$ cat src/rtl/arq_frame_tx.sv
// Stop-and-wait ARQ framer: wraps a byte as {start, seq, data, crc8} and shifts it
// out MSB first, then waits for ACK and retransmits on timeout up to MAX_RETRIES.
module arq_frame_tx #(
  parameter int TIMEOUT_CYCLES = 64,
  parameter int MAX_RETRIES    = 7
) (
  input  logic       i_clk,
  input  logic       i_rst,
  input  logic [7:0] i_data,
  input  logic       i_valid,
  output logic       o_ready,
  input  logic       i_arq_en,
  input  logic       i_corrupt_en,
  output logic       o_otn_rx_data,
  input  logic       i_otn_tx_ack,
  output logic [7:0] o_crc_val,
  output logic [3:0] o_retry_cnt,
  output logic       o_tx_done,
  output logic       o_drop
);

  localparam int TW = $clog2(TIMEOUT_CYCLES + 1);

  typedef enum logic [1:0] {S_IDLE, S_SEND, S_WAIT} state_t;

  state_t        state_q, state_d;
  logic [17:0]   frame_q, frame_d;
  logic [4:0]    bit_cnt_q, bit_cnt_d;
  logic [TW-1:0] tmo_q, tmo_d;
  logic [3:0]    retry_q, retry_d;
  logic          seq_q, seq_d;
  logic          arq_q, arq_d;
  logic          corrupt_q, corrupt_d;
  logic          line_q, line_d;
  logic [7:0]    crc_q, crc_d;
  logic          ready_q, ready_d;
  logic          done_q, done_d;
  logic          drop_q, drop_d;

  // CRC-8, poly 0x07, init 0, MSB first, no reflection or final XOR.
  function automatic logic [7:0] crc8(input logic [7:0] d);
    logic [7:0] c;
    c = d;
    for (int i = 0; i < 8; i++) begin
      c = c[7] ? ((c << 1) ^ 8'h07) : (c << 1);
    end
    return c;
  endfunction

  always_comb begin
    state_d   = state_q;
    frame_d   = frame_q;
    bit_cnt_d = bit_cnt_q;
    tmo_d     = tmo_q;
    retry_d   = retry_q;
    seq_d     = seq_q;
    arq_d     = arq_q;
    corrupt_d = corrupt_q;
    crc_d     = crc_q;
    line_d    = 1'b0;
    done_d    = 1'b0;
    drop_d    = 1'b0;
    case (state_q)
      S_IDLE: begin
        if (i_valid && ready_q) begin
          frame_d   = {1'b1, seq_q, i_data, crc8(i_data)};
          crc_d     = crc8(i_data);
          arq_d     = i_arq_en;
          corrupt_d = i_corrupt_en;
          retry_d   = 4'd0;
          line_d    = 1'b1;
          bit_cnt_d = 5'd1;
          state_d   = S_SEND;
        end
      end
      S_SEND: begin
        if (bit_cnt_q < 5'd18) begin
          // Bit index 9 is data[0]; only the first attempt of a corrupting frame flips it.
          line_d    = frame_q[5'd17 - bit_cnt_q] ^
                      (corrupt_q && (retry_q == 4'd0) && (bit_cnt_q == 5'd9));
          bit_cnt_d = bit_cnt_q + 5'd1;
        end else if (arq_q) begin
          tmo_d   = TW'(1);
          state_d = S_WAIT;
        end else begin
          done_d  = 1'b1;
          seq_d   = ~seq_q;
          state_d = S_IDLE;
        end
      end
      S_WAIT: begin
        if (i_otn_tx_ack) begin
          done_d  = 1'b1;
          seq_d   = ~seq_q;
          state_d = S_IDLE;
        end else if (tmo_q == TW'(TIMEOUT_CYCLES)) begin
          if (retry_q < 4'(MAX_RETRIES)) begin
            retry_d   = retry_q + 4'd1;
            line_d    = 1'b1;
            bit_cnt_d = 5'd1;
            state_d   = S_SEND;
          end else begin
            drop_d  = 1'b1;
            seq_d   = ~seq_q;
            state_d = S_IDLE;
          end
        end else begin
          tmo_d = tmo_q + TW'(1);
        end
      end
      default: state_d = S_IDLE;
    endcase
    ready_d = (state_d == S_IDLE);
  end

  always_ff @(posedge i_clk) begin
    if (i_rst) begin
      state_q   <= S_IDLE;
      bit_cnt_q <= 5'd0;
      tmo_q     <= '0;
      retry_q   <= 4'd0;
      seq_q     <= 1'b0;
      arq_q     <= 1'b0;
      corrupt_q <= 1'b0;
      line_q    <= 1'b0;
      crc_q     <= 8'h00;
      ready_q   <= 1'b0;
      done_q    <= 1'b0;
      drop_q    <= 1'b0;
    end else begin
      state_q   <= state_d;
      bit_cnt_q <= bit_cnt_d;
      tmo_q     <= tmo_d;
      retry_q   <= retry_d;
      seq_q     <= seq_d;
      arq_q     <= arq_d;
      corrupt_q <= corrupt_d;
      line_q    <= line_d;
      crc_q     <= crc_d;
      ready_q   <= ready_d;
      done_q    <= done_d;
      drop_q    <= drop_d;
    end
  end

  always_ff @(posedge i_clk) begin
    frame_q <= frame_d;
  end

  assign o_ready       = ready_q;
  assign o_otn_rx_data = line_q;
  assign o_crc_val     = crc_q;
  assign o_retry_cnt   = retry_q;
  assign o_tx_done     = done_q;
  assign o_drop        = drop_q;

endmodule

$ cat config.mk
export PLATFORM = ihp-sg13g2
export DESIGN_NAME = arq_frame_tx
export DESIGN_NICKNAME = d
export VERILOG_FILES = /design/src/rtl/arq_frame_tx.sv
export SDC_FILE = /design/constraint.sdc
export NUM_CORES = 1
export LEC_CHECK = 0
export ABC_AREA = 1
export BUFFER_PORTS_ARGS = -buffer_cell sg13g2_buf_2
export CORE_AREA = 35 35 153 156
export DETAILED_ROUTE_END_ITERATION = 16
export DIE_AREA = 0 0 188 191
export PLACE_DENSITY = 0.63
export REMOVE_ABC_BUFFERS = 1
export SLEW_MARGIN = 30
export SYNTH_ARGS = -nofsm -noshare
export SYNTH_HDL_FRONTEND = slang
export SYNTH_SLANG_ARGS = --single-unit
$ cat constraint.sdc
create_clock -name i_clk -period 1.2 [get_ports i_clk]
set_input_delay 0.06 -clock i_clk [delete_from_list [all_inputs] [get_ports i_clk]]
set_output_delay 0.06 -clock i_clk [all_outputs]
set_load 0.005 [all_outputs]
==> impl_metrics.toml, run 1 <==
[status]
status = "finished, final reports clean"

[synthesis]
synthDistinctLibCells = 30
yosys-top-cells-area = "dfrbpq_1 52%, nand2_1 8.4%, a21oi_1 6.1%"
synth.top_cell.area_share_pct = 51.8
yosysSeqAreaShare_pct = 51.8
syn-instance-count = 311
ys_warn_count = 1
synth_area_per_cell_um2 = 15.2
synth_seq_cells = 50
synth_area_mm2 = 0.00473
synth_top_area_cell = "dfrbpq_1"

[floorplan]
start_util_pct = 34.3
die_x_um = 188
core-area_mm2 = 0.0138
tap_cells = 0
die-area_mm2 = 0.0359
fp.dieH_um = 191
num_io_pins = 30
std_cell_rows = 31

[sta]
worstMarginPinSlew_ps = 203
setup_viol = 0
drv_fanout = 0
worst_hold_slack_ps = 13.7
fmax_mhz = 873
setup_tns_ps = 0
finalHoldViolCount = 0
period_needed_ps = 1140
slew_violations = 0
max-slew-margin-rel_pct = 91.9
layout_setup_ws_ps = 55.0
post-route-period-util_pct = 95.4
grt_setup_unrepaired = "true"
skew_ps = 4.34

[global_route]
grt_pass1_vias = 2200
grt_max_degree = 9
grt_first_pass_wirelength_um = 14000
grt_use_total_pct = 3.38
antenna_found_initial = 0
overflow = 0

[clock_network]
cts_made_buffers = 9
clock_sinks = 50
clk_path_buf_depth = 2
clock_latency_ps = 240
cts-root-buf = "buf_4"
cts_tree = "built"
clk_pin_slew_ps = 50
htreeDepth = 3

[worst_setup_path]
crit_arrival_ps = 1260
cp_max_fo = 6
path_cells = "nand2_2, buf_4, nor2b_1, nor2_1, nand3_1, nand2_1, nand2_1, nand3_1, nand2_1, nand2_1, nand3_1, a21oi_1"
max_stage_delay_ps = 250
cp.required_ps = 1320
setup.worst_path.start_class = "flip-flop"
rr_worst_depth = 12
slowest_stage = "dfrbpq_2"
crit_top_cell = "nand2_1"
crit_path_end_kind = "flip-flop"
path_class = "reg -> reg"

[layout]
nets = 449
synthToLayoutAreaGrowth_pct = 23.6
final.fill_count = 872
stdcell_count = 439
drive_gt1_share_pct = 19.1
final_core_util_pct = 42.4
diodes = 0

[power_and_ir_drop]
vdd_drop_max_mv = 7.10
p_leak_nw = 516
powerDensity_mw_per_mm2 = 628

[placed_design]
portBuffers = 29
place_hpwl_um = 6990
gp_congestion = 0.469
pre_cts_ws_ps = -52.7
dp.cells = 403

[detailed_routing]
vias_per_cell = 5.12
wl_metal4_um = 270
drtIter0Drc = 102
drt_wl_total_um = 9000
drtPass1Iterations = 4
ant_nets = 0
vias = 2248
drc_errors = 0
wl_metal2_um = 5190
wire_per_inst_um = 20.5
dr_wl_metal3_um = 3540

[worst_hold_path]
hold_depth = 3
hold_path_class = "in -> reg"

[run]
cap_violations = 0
-- cells by family after synthesis --
family | after synthesis | share of synthesized area [%]
buffers and inverters | 53 | 8.40
other | 1 | 0.153
muxes | 3 | 1.15
xor gates and xnor gates | 10 | 3.07
and+or+nand+nor | 126 | 22.2
AOI/OAI and AO/OA | 68 | 13.2
DFF | 50 | 51.8
-- state kept, by name (all words and copies together) (netlist names) --
register,count
arq_q,1
bit_cnt_q,5
corrupt_q,1
frame_q,17
o_crc_val,8
o_drop,1
o_otn_rx_data,1
o_ready,1
o_retry_cnt,4
o_tx_done,1
seq_q,1
state_q,2
tmo_q,7
-- synth_stat cells --
| cell | count |
|---|---|
| nand2_1 | 55 |
| dfrbpq_1 | 50 |
| inv_1 | 34 |
| a21oi_1 | 32 |
| o21ai_1 | 31 |
| nor2_1 | 26 |
| xnor2_1 | 10 |
| nand3_1 | 8 |
| nand2_2 | 7 |
| nor3_1 | 7 |
| inv_2 | 6 |
| a22oi_1 | 5 |
| nor2_2 | 5 |
| buf_1 | 4 |
| nor2b_1 | 4 |
| buf_8 | 3 |
| inv_4 | 3 |
| mux2_1 | 3 |
| nand4_1 | 3 |
| buf_2 | 2 |
| nand2b_1 | 2 |
| nor2b_2 | 2 |
| nor4_1 | 2 |
| and2_1 | 1 |
| and3_1 | 1 |
| inv_8 | 1 |
| nand3b_1 | 1 |
| nor3_2 | 1 |
| or2_1 | 1 |
| tiehi | 1 |
-- cell usage in the layout, fill, tap and decap left out, drive strengths merged --
cell type    synthesis  final
nand2               62     62
xnor2               10     10
nand3                8      8
buf                  9     79
nand4                3      3
nand2b               2      2
and2                 1      1
a22oi                5      5
nor2b                6      6
a21oi               32     32
nor2                31     31
or2                  1      1
nor4                 2      2
o21ai               31     31
inv                 44     50
nor3                 8      8
tiehi                1     50
nand3b               1      1
dfrbpq              50     50
dlygate4sd3          0      3
and3                 1      1
mux2                 3      3
-- worst paths after layout --
kind	start	end	slack, ps
setup reg to reg	bit_cnt_q[0]$_SDFFE_PP0P_	o_otn_rx_data$_SDFF_PP0_	60
setup / recovery	bit_cnt_q[0]$_SDFFE_PP0P_	o_otn_rx_data$_SDFF_PP0_	60
hold / removal	i_data[0]	frame_q[8]$_DFFE_PP_	10
hold reg to reg	frame_q[16]$_DFFE_PP_	frame_q[16]$_DFFE_PP_	300
-- power by group --
part / switching (mW) / internal (mW) / total, mW
clock: 0.385 / 0.292 / 0.677
sequential: 0.0606 / 2.48 / 2.54
combinational: 0.252 / 0.199 / 0.451
-- layout make-up --
| class | count | area, µm² | share of cell area [%] |
|---|---|---|---|
| Timing Repair Buffer | 73 | 660 | 11.3 |
| Clock buffer | 9 | 131 | 2.24 |
| Inverter | 44 | 285 | 4.87 |
| Tie cell | 50 | 363 | 6.21 |
| Clock inverter | 6 | 32.7 | 0.559 |
| Sequential cell | 50 | 2460 | 42.1 |
| Multi-Input combinational cell | 207 | 1910 | 32.8 |
-- per-layer routing --
metal	vias up	share of wire [%]	GRT usage [%]
Metal5	-	0	0
Metal1	1250	-	-
Metal2	955	58	9.10
Metal3	43	39	4.90
Metal4	0	3.0	0
-- worst max-delay path, delay by kind of cell, from the launching register on --
family          cells  cell delay [ps]
buf+inv             1              100
simple gates       10              580
compound gates      1               80
flops               1              250
-- through the flow --
step	total power, mW	cell area (µm²)
2_1_floorplan	2.82	4970
3_3_place_gp	2.97	5420
3_5_place_dp	2.98	5420
4_1_cts	3.66	5610
5_1_grt	3.83	5840
6_report	3.67	5840
-- timing repair --
action / 4_1_cts / 5_1_grt
setup buffers: 0 / 18
hold buffers: 1 / 2
hold endpoints to repair: 1 / 2
setup endpoints to repair: 1 / 18
resized for setup: 2 / 16
pin swaps: 0 / 7
No activity file was read; power rests on OpenSTA's default activity.
==> run 2, diff against run 1 <==
--- a/config.mk
+++ b/config.mk
@@ -7,12 +7,12 @@
 export LEC_CHECK = 0
 export ABC_AREA = 1
 export BUFFER_PORTS_ARGS = -buffer_cell sg13g2_buf_2
-export CORE_AREA = 35 35 153 156
+export CORE_AREA = 18 18 136 139
 export DETAILED_ROUTE_END_ITERATION = 16
-export DIE_AREA = 0 0 188 191
+export DIE_AREA = 0 0 154 157
 export PLACE_DENSITY = 0.63
 export REMOVE_ABC_BUFFERS = 1
-export SLEW_MARGIN = 30
+export SLEW_MARGIN = 15
 export SYNTH_ARGS = -nofsm -noshare
 export SYNTH_HDL_FRONTEND = slang
 export SYNTH_SLANG_ARGS = --single-unit
==> run 2 against run 1 <==
- cell count is 3.0% lower
- total power is 1.3% lower
- critical path depth is the same
- fmax rose by 1.3%
- clock skew shrank 1.5 ps
- routed wire length shrank 7.2%
- largest power group unchanged
==> impl_metrics.toml, run 2 (synthesis results as in run 1) <==
[status]
status = "finished, final reports clean"

[layout]
largest_register_ffs = 17
drive_gt1_share_pct = 18.5
max_flop_register = "frame_q"
final_core_util_pct = 41.2
nets = 436
synthToLayoutAreaGrowth_pct = 20.1
diodes = 0
final.fill_count = 894
layout.cells.most_common_list = "54 x nand2_1, 50 x tiehi, 45 x dfrbpq_1"
final_common_cell = "nand2_1"

[global_route]
grt_max_degree = 9
overflow = 0
grt_first_pass_wirelength_um = 13500
grt_pass1_vias = 2251
antenna_found_initial = 0
grt_use_total_pct = 5.03

[power_and_ir_drop]
p_leak_nw = 523
powerDensity_mw_per_mm2 = 638
vdd_drop_max_mv = 13.6

[sta]
fmax_mhz = 885
period_needed_ps = 1130
worst_hold_slack_ps = 21.0
drv_fanout = 0
setup_viol = 0
slew_violations = 0
setup_tns_ps = 0
max-slew-margin-rel_pct = 92.1
worstMarginPinSlew_ps = 197
post-route-period-util_pct = 94.2
finalHoldViolCount = 0
grt_setup_unrepaired = "true"
skew_ps = 2.79

[run]
cap_violations = 0

[detailed_routing]
wire_per_inst_um = 19.6
vias = 2195
wl_metal4_um = 163
drc_errors = 0
drtPass1Iterations = 4
vias_per_cell = 5.15
ant_nets = 0
wl_metal2_um = 4650
drt_wl_total_um = 8350
drtIter0Drc = 75
dr_wl_metal3_um = 3540
top_layer_used = "Metal4"

[clock_network]
cts-root-buf = "buf_4"
clk_pin_slew_ps = 50
htreeDepth = 3
clock_sinks = 50
cts_made_buffers = 9
cts_tree = "built"
clock_latency_ps = 240
clk_path_buf_depth = 2

[worst_setup_path]
r2r_start = "tmo_q[1]$_SDFFE_PP0P_"
path_cells = "inv_4, nand2_2, nor3_2, nand4_1, buf_2, nor2b_2, nand2_2, nand2_2, nor2b_2, inv_4, nand3b_1, a21oi_1"
critPathTopFamily = "simple AND/OR/NAND/NOR gates"
setup.worst_path.start_class = "flip-flop"
critPathLaunch = "tmo_q[1]$_SDFFE_PP0P_"
slowest_stage = "dfrbpq_2"
path_class = "reg -> reg"
crit_arrival_ps = 1240
cp.required_ps = 1310
max_stage_delay_ps = 210
cp_max_fo = 7
crit_path_end_kind = "flip-flop"
crit_buf_inv = 3
crit_top_cell = "nand2_2"

[floorplan]
die-area_mm2 = 0.0242
start_util_pct = 34.3
fp.dieH_um = 157
core-area_mm2 = 0.0138
die_x_um = 154
std_cell_rows = 31
tap_cells = 0
num_io_pins = 30

[placed_design]
portBuffers = 29
gp_congestion = 0.454
place_hpwl_um = 6600

[worst_hold_path]
hold_path_class = "in -> reg"
hold_path_startpoint = "i_rst"
==> run 2: layer usage <==
layer / vias up / GRT usage, %
Metal5: - / 0
Metal4: 0 / 0
Metal3: 31 / 7.61
Metal2: 941 / 13.3
Metal1: 1223 / -
==> run 2: per-stage QoR <==
step	worst slack, ps	area (µm²)	std cells	power, mW
finish	69.5	5680	426	3.62
global route	-51.3	5680	426	3.80
CTS	20.4	5590	419	3.65
detailed placement	-36.0	5410	402	2.97
global placement	-35.2	5410	402	2.96
floorplan	-754	4970	351	2.82
==> run 2: final cells by class <==
type / count / area, µm² / area share [%]
tie cells: 50 / 363 / 6.39
flip-flops and latches: 50 / 2460 / 43.3
repair buffers: 60 / 524 / 9.23
clock buffers: 9 / 131 / 2.30
inverters: 44 / 279 / 4.92
multi-input cells: 207 / 1890 / 33.3
clock inverters: 6 / 32.7 / 0.575
==> run 2: path summary, 6_finish.rpt <==
path / cells past startpoint / slack [ps] / endpoint
min reg2reg: 2 / 290 / frame_q[16]$_DFFE_PP_
min: 2 / 20 / o_crc_val[1]$_SDFFE_PP0P_
max: 12 / 70 / bit_cnt_q[3]$_SDFFE_PP0P_
max reg2reg: 12 / 70 / bit_cnt_q[3]$_SDFFE_PP0P_
==> run 2: repair_timing <==
item | in CTS | in global routing
setup buffers | 2 | 6
gates resized for setup | 1 | 11
setup endpoints to repair | 1 | 16
hold buffers | 0 | 1
pin swaps | 1 | 4
endpoints found under the hold margin | 0 | 1
==> run 2: power by group <==
part | internal [mW] | total, mW | switching (mW)
Clock | 0.292 | 0.674 | 0.381
Combinational | 0.170 | 0.407 | 0.237
Sequential | 2.48 | 2.54 | 0.0603
Total | 2.94 | 3.62 | 0.679
==> run 3, diff against run 2 <==
--- a/config.mk
+++ b/config.mk
@@ -7,10 +7,10 @@
 export LEC_CHECK = 0
 export ABC_AREA = 1
 export BUFFER_PORTS_ARGS = -buffer_cell sg13g2_buf_2
-export CORE_AREA = 18 18 136 139
+export CORE_AREA = 18 18 149 126
 export DETAILED_ROUTE_END_ITERATION = 16
-export DIE_AREA = 0 0 154 157
-export PLACE_DENSITY = 0.63
+export DIE_AREA = 0 0 167 144
+export PLACE_DENSITY = 0.64
 export REMOVE_ABC_BUFFERS = 1
 export SLEW_MARGIN = 15
 export SYNTH_ARGS = -nofsm -noshare
==> run 3 against run 2 <==
- non-clock buffer count is the same
- highest routed layer unchanged
- first-iteration DRC count grew 77%
- flip-flop and latch count is the same
- cell area is the same
==> impl_metrics.toml, run 3 (synthesis results as in run 1) <==
[detailed_routing]
vias = 2200
dr_wl_metal3_um = 3870
wl_metal4_um = 159
vias_per_cell = 5.16
drc_errors = 0
ant_nets = 0
wire_per_inst_um = 19.8
drt_wl_total_um = 8440
drtIter0Drc = 133
drtPass1Iterations = 4
wl_metal2_um = 4410

[sta]
drv_fanout = 0
fmax_mhz = 870
finalHoldViolCount = 0
slew_violations = 0
setup_viol = 0
grt_setup_unrepaired = "true"
skew_ps = 6.88
post-route-period-util_pct = 95.7
setup_tns_ps = 0
period_needed_ps = 1150
worstMarginPinSlew_ps = 234
max-slew-margin-rel_pct = 90.7

[worst_setup_path]
critPathTopFamily = "simple AND/OR/NAND/NOR gates"
rr_worst_depth = 11
ff2ff_setup_slack_ps = 50
cp.required_ps = 1320
max_stage_delay_ps = 210
path_class = "reg -> reg"
r2r_start = "tmo_q[1]$_SDFFE_PP0P_"
path_cells = "nand2_2, nor2_2, inv_1, nor2_1, inv_1, nor2_2, inv_1, nor2b_2, o21ai_1, a22oi_1, nor2_1"
crit_path_end_kind = "flip-flop"
reg2reg_to = "tmo_q[6]$_SDFFE_PP0P_"
setup.worst_path.start_class = "flip-flop"
slowest_stage = "dfrbpq_2"
cp_max_fo = 3
crit_arrival_ps = 1270
crit_top_cell = "inv_1"
crit_buf_inv = 3

[layout]
register_area_mm2 = 0.00246
final.fill_count = 899
synthToLayoutAreaGrowth_pct = 20.1
max_flop_register = "frame_q"
drive_gt1_share_pct = 18.5
layout.cells.most_common_list = "54 x nand2_1, 50 x tiehi, 45 x dfrbpq_1"
nets = 436
diodes = 0
final_common_cell = "nand2_1"
largest_register_ffs = 17
multi_input_area_mm2 = 0.00189
final_core_util_pct = 41.1

[power_and_ir_drop]
vdd_drop_max_mv = 9.53
powerDensity_mw_per_mm2 = 639
p_leak_nw = 524

[clock_network]
clk_pin_slew_ps = 50
cts-root-buf = "buf_4"
clk_path_buf_depth = 2
clock_latency_ps = 240
htreeDepth = 3
clock_sinks = 50
cts_tree = "built"
cts_made_buffers = 9

[floorplan]
core-area_mm2 = 0.0138
die_x_um = 167
tap_cells = 0
die-area_mm2 = 0.0240
std_cell_rows = 28
num_io_pins = 30
fp.dieH_um = 144
start_util_pct = 34.2

[status]
status = "finished, final reports clean"

[placed_design]
place_hpwl_um = 6660
portBuffers = 29
gp_congestion = 0.466

[global_route]
grt_max_degree = 9
grt_pass1_vias = 2254
antenna_found_initial = 0
grt_first_pass_wirelength_um = 13200
overflow = 0
grt_use_total_pct = 4.83

[worst_hold_path]
holdPathEnd = "frame_q[8]$_DFFE_PP_"
hold_depth = 3
hold_path_startpoint = "i_data[0]"
hold_path_class = "in -> reg"

[run]
cap_violations = 0
## run 3: cell types whose count changed in the layout (fill, tap and decap cells not counted)
cell and change:
inv_2 +1, buf_1 +1, buf_2 -1, inv_1 -1
## run 3: worst max-delay path by stage
stage | from | to | slack (ps) | depth (start not counted)
floorplan | state_q[1]$_SDFF_PP0_ | o_crc_val[0]$_SDFFE_PP0P_ | -750 | 5
global placement | bit_cnt_q[0]$_SDFFE_PP0P_ | o_otn_rx_data$_SDFF_PP0_ | -20 | 12
detailed placement | bit_cnt_q[0]$_SDFFE_PP0P_ | o_otn_rx_data$_SDFF_PP0_ | -8 | 12
CTS | bit_cnt_q[2]$_SDFFE_PP0P_ | o_otn_rx_data$_SDFF_PP0_ | 30 | 11
global route | tmo_q[1]$_SDFFE_PP0P_ | tmo_q[6]$_SDFFE_PP0P_ | -30 | 11
finish | tmo_q[1]$_SDFFE_PP0P_ | tmo_q[6]$_SDFFE_PP0P_ | 50 | 11
## run 3: through the flow
step           setup slack, ps  cell area, µm²  instances  hold WS [ps]  total power [mW]
6_report                  51.2            5680        426          26.0              3.63
5_1_grt                  -30.4            5680        426          5.10              3.79
4_1_cts                   31.8            5550        415          5.92              3.63
3_5_place_dp             -8.17            5380        400           249              2.97
3_3_place_gp             -23.8            5380        400           247              2.96
2_1_floorplan             -754            4970        351           113              2.82
## run 3: layout make-up
cell class / count / area share (%)
multi-input combinational: 207 / 33.3
inverter: 44 / 4.95
sequential: 50 / 43.3
timing repair buffer: 60 / 9.20
tie: 50 / 6.39
clock buffer: 9 / 2.30
clock inverter: 6 / 0.575
## run 3: report_power, final
part / total [mW] / internal (mW) / switching, mW
logic: 0.414 / 0.175 / 0.239
clock network: 0.675 / 0.292 / 0.383
registers: 2.54 / 2.48 / 0.0605
total: 3.63 / 2.95 / 0.682
## run 3: what timing repair did
item,CTS,global route
hold endpoints to repair,0,3
hold buffers,0,1
pin swaps,0,7
setup buffers,0,10
resized for setup,2,12
setup endpoints to repair,1,16
## run 3: metal layers
metal   global-route usage, %  part of all wire [%]
Metal4                      0                   1.9
Metal2                   11.6                    52
Metal3                   8.08                    46
Metal5                      0                     0
## run 3: tightest hold or removal path, cell delays in order
cell and delay, ps:
buf_2 60, nor2_1 40, a21oi_1 40
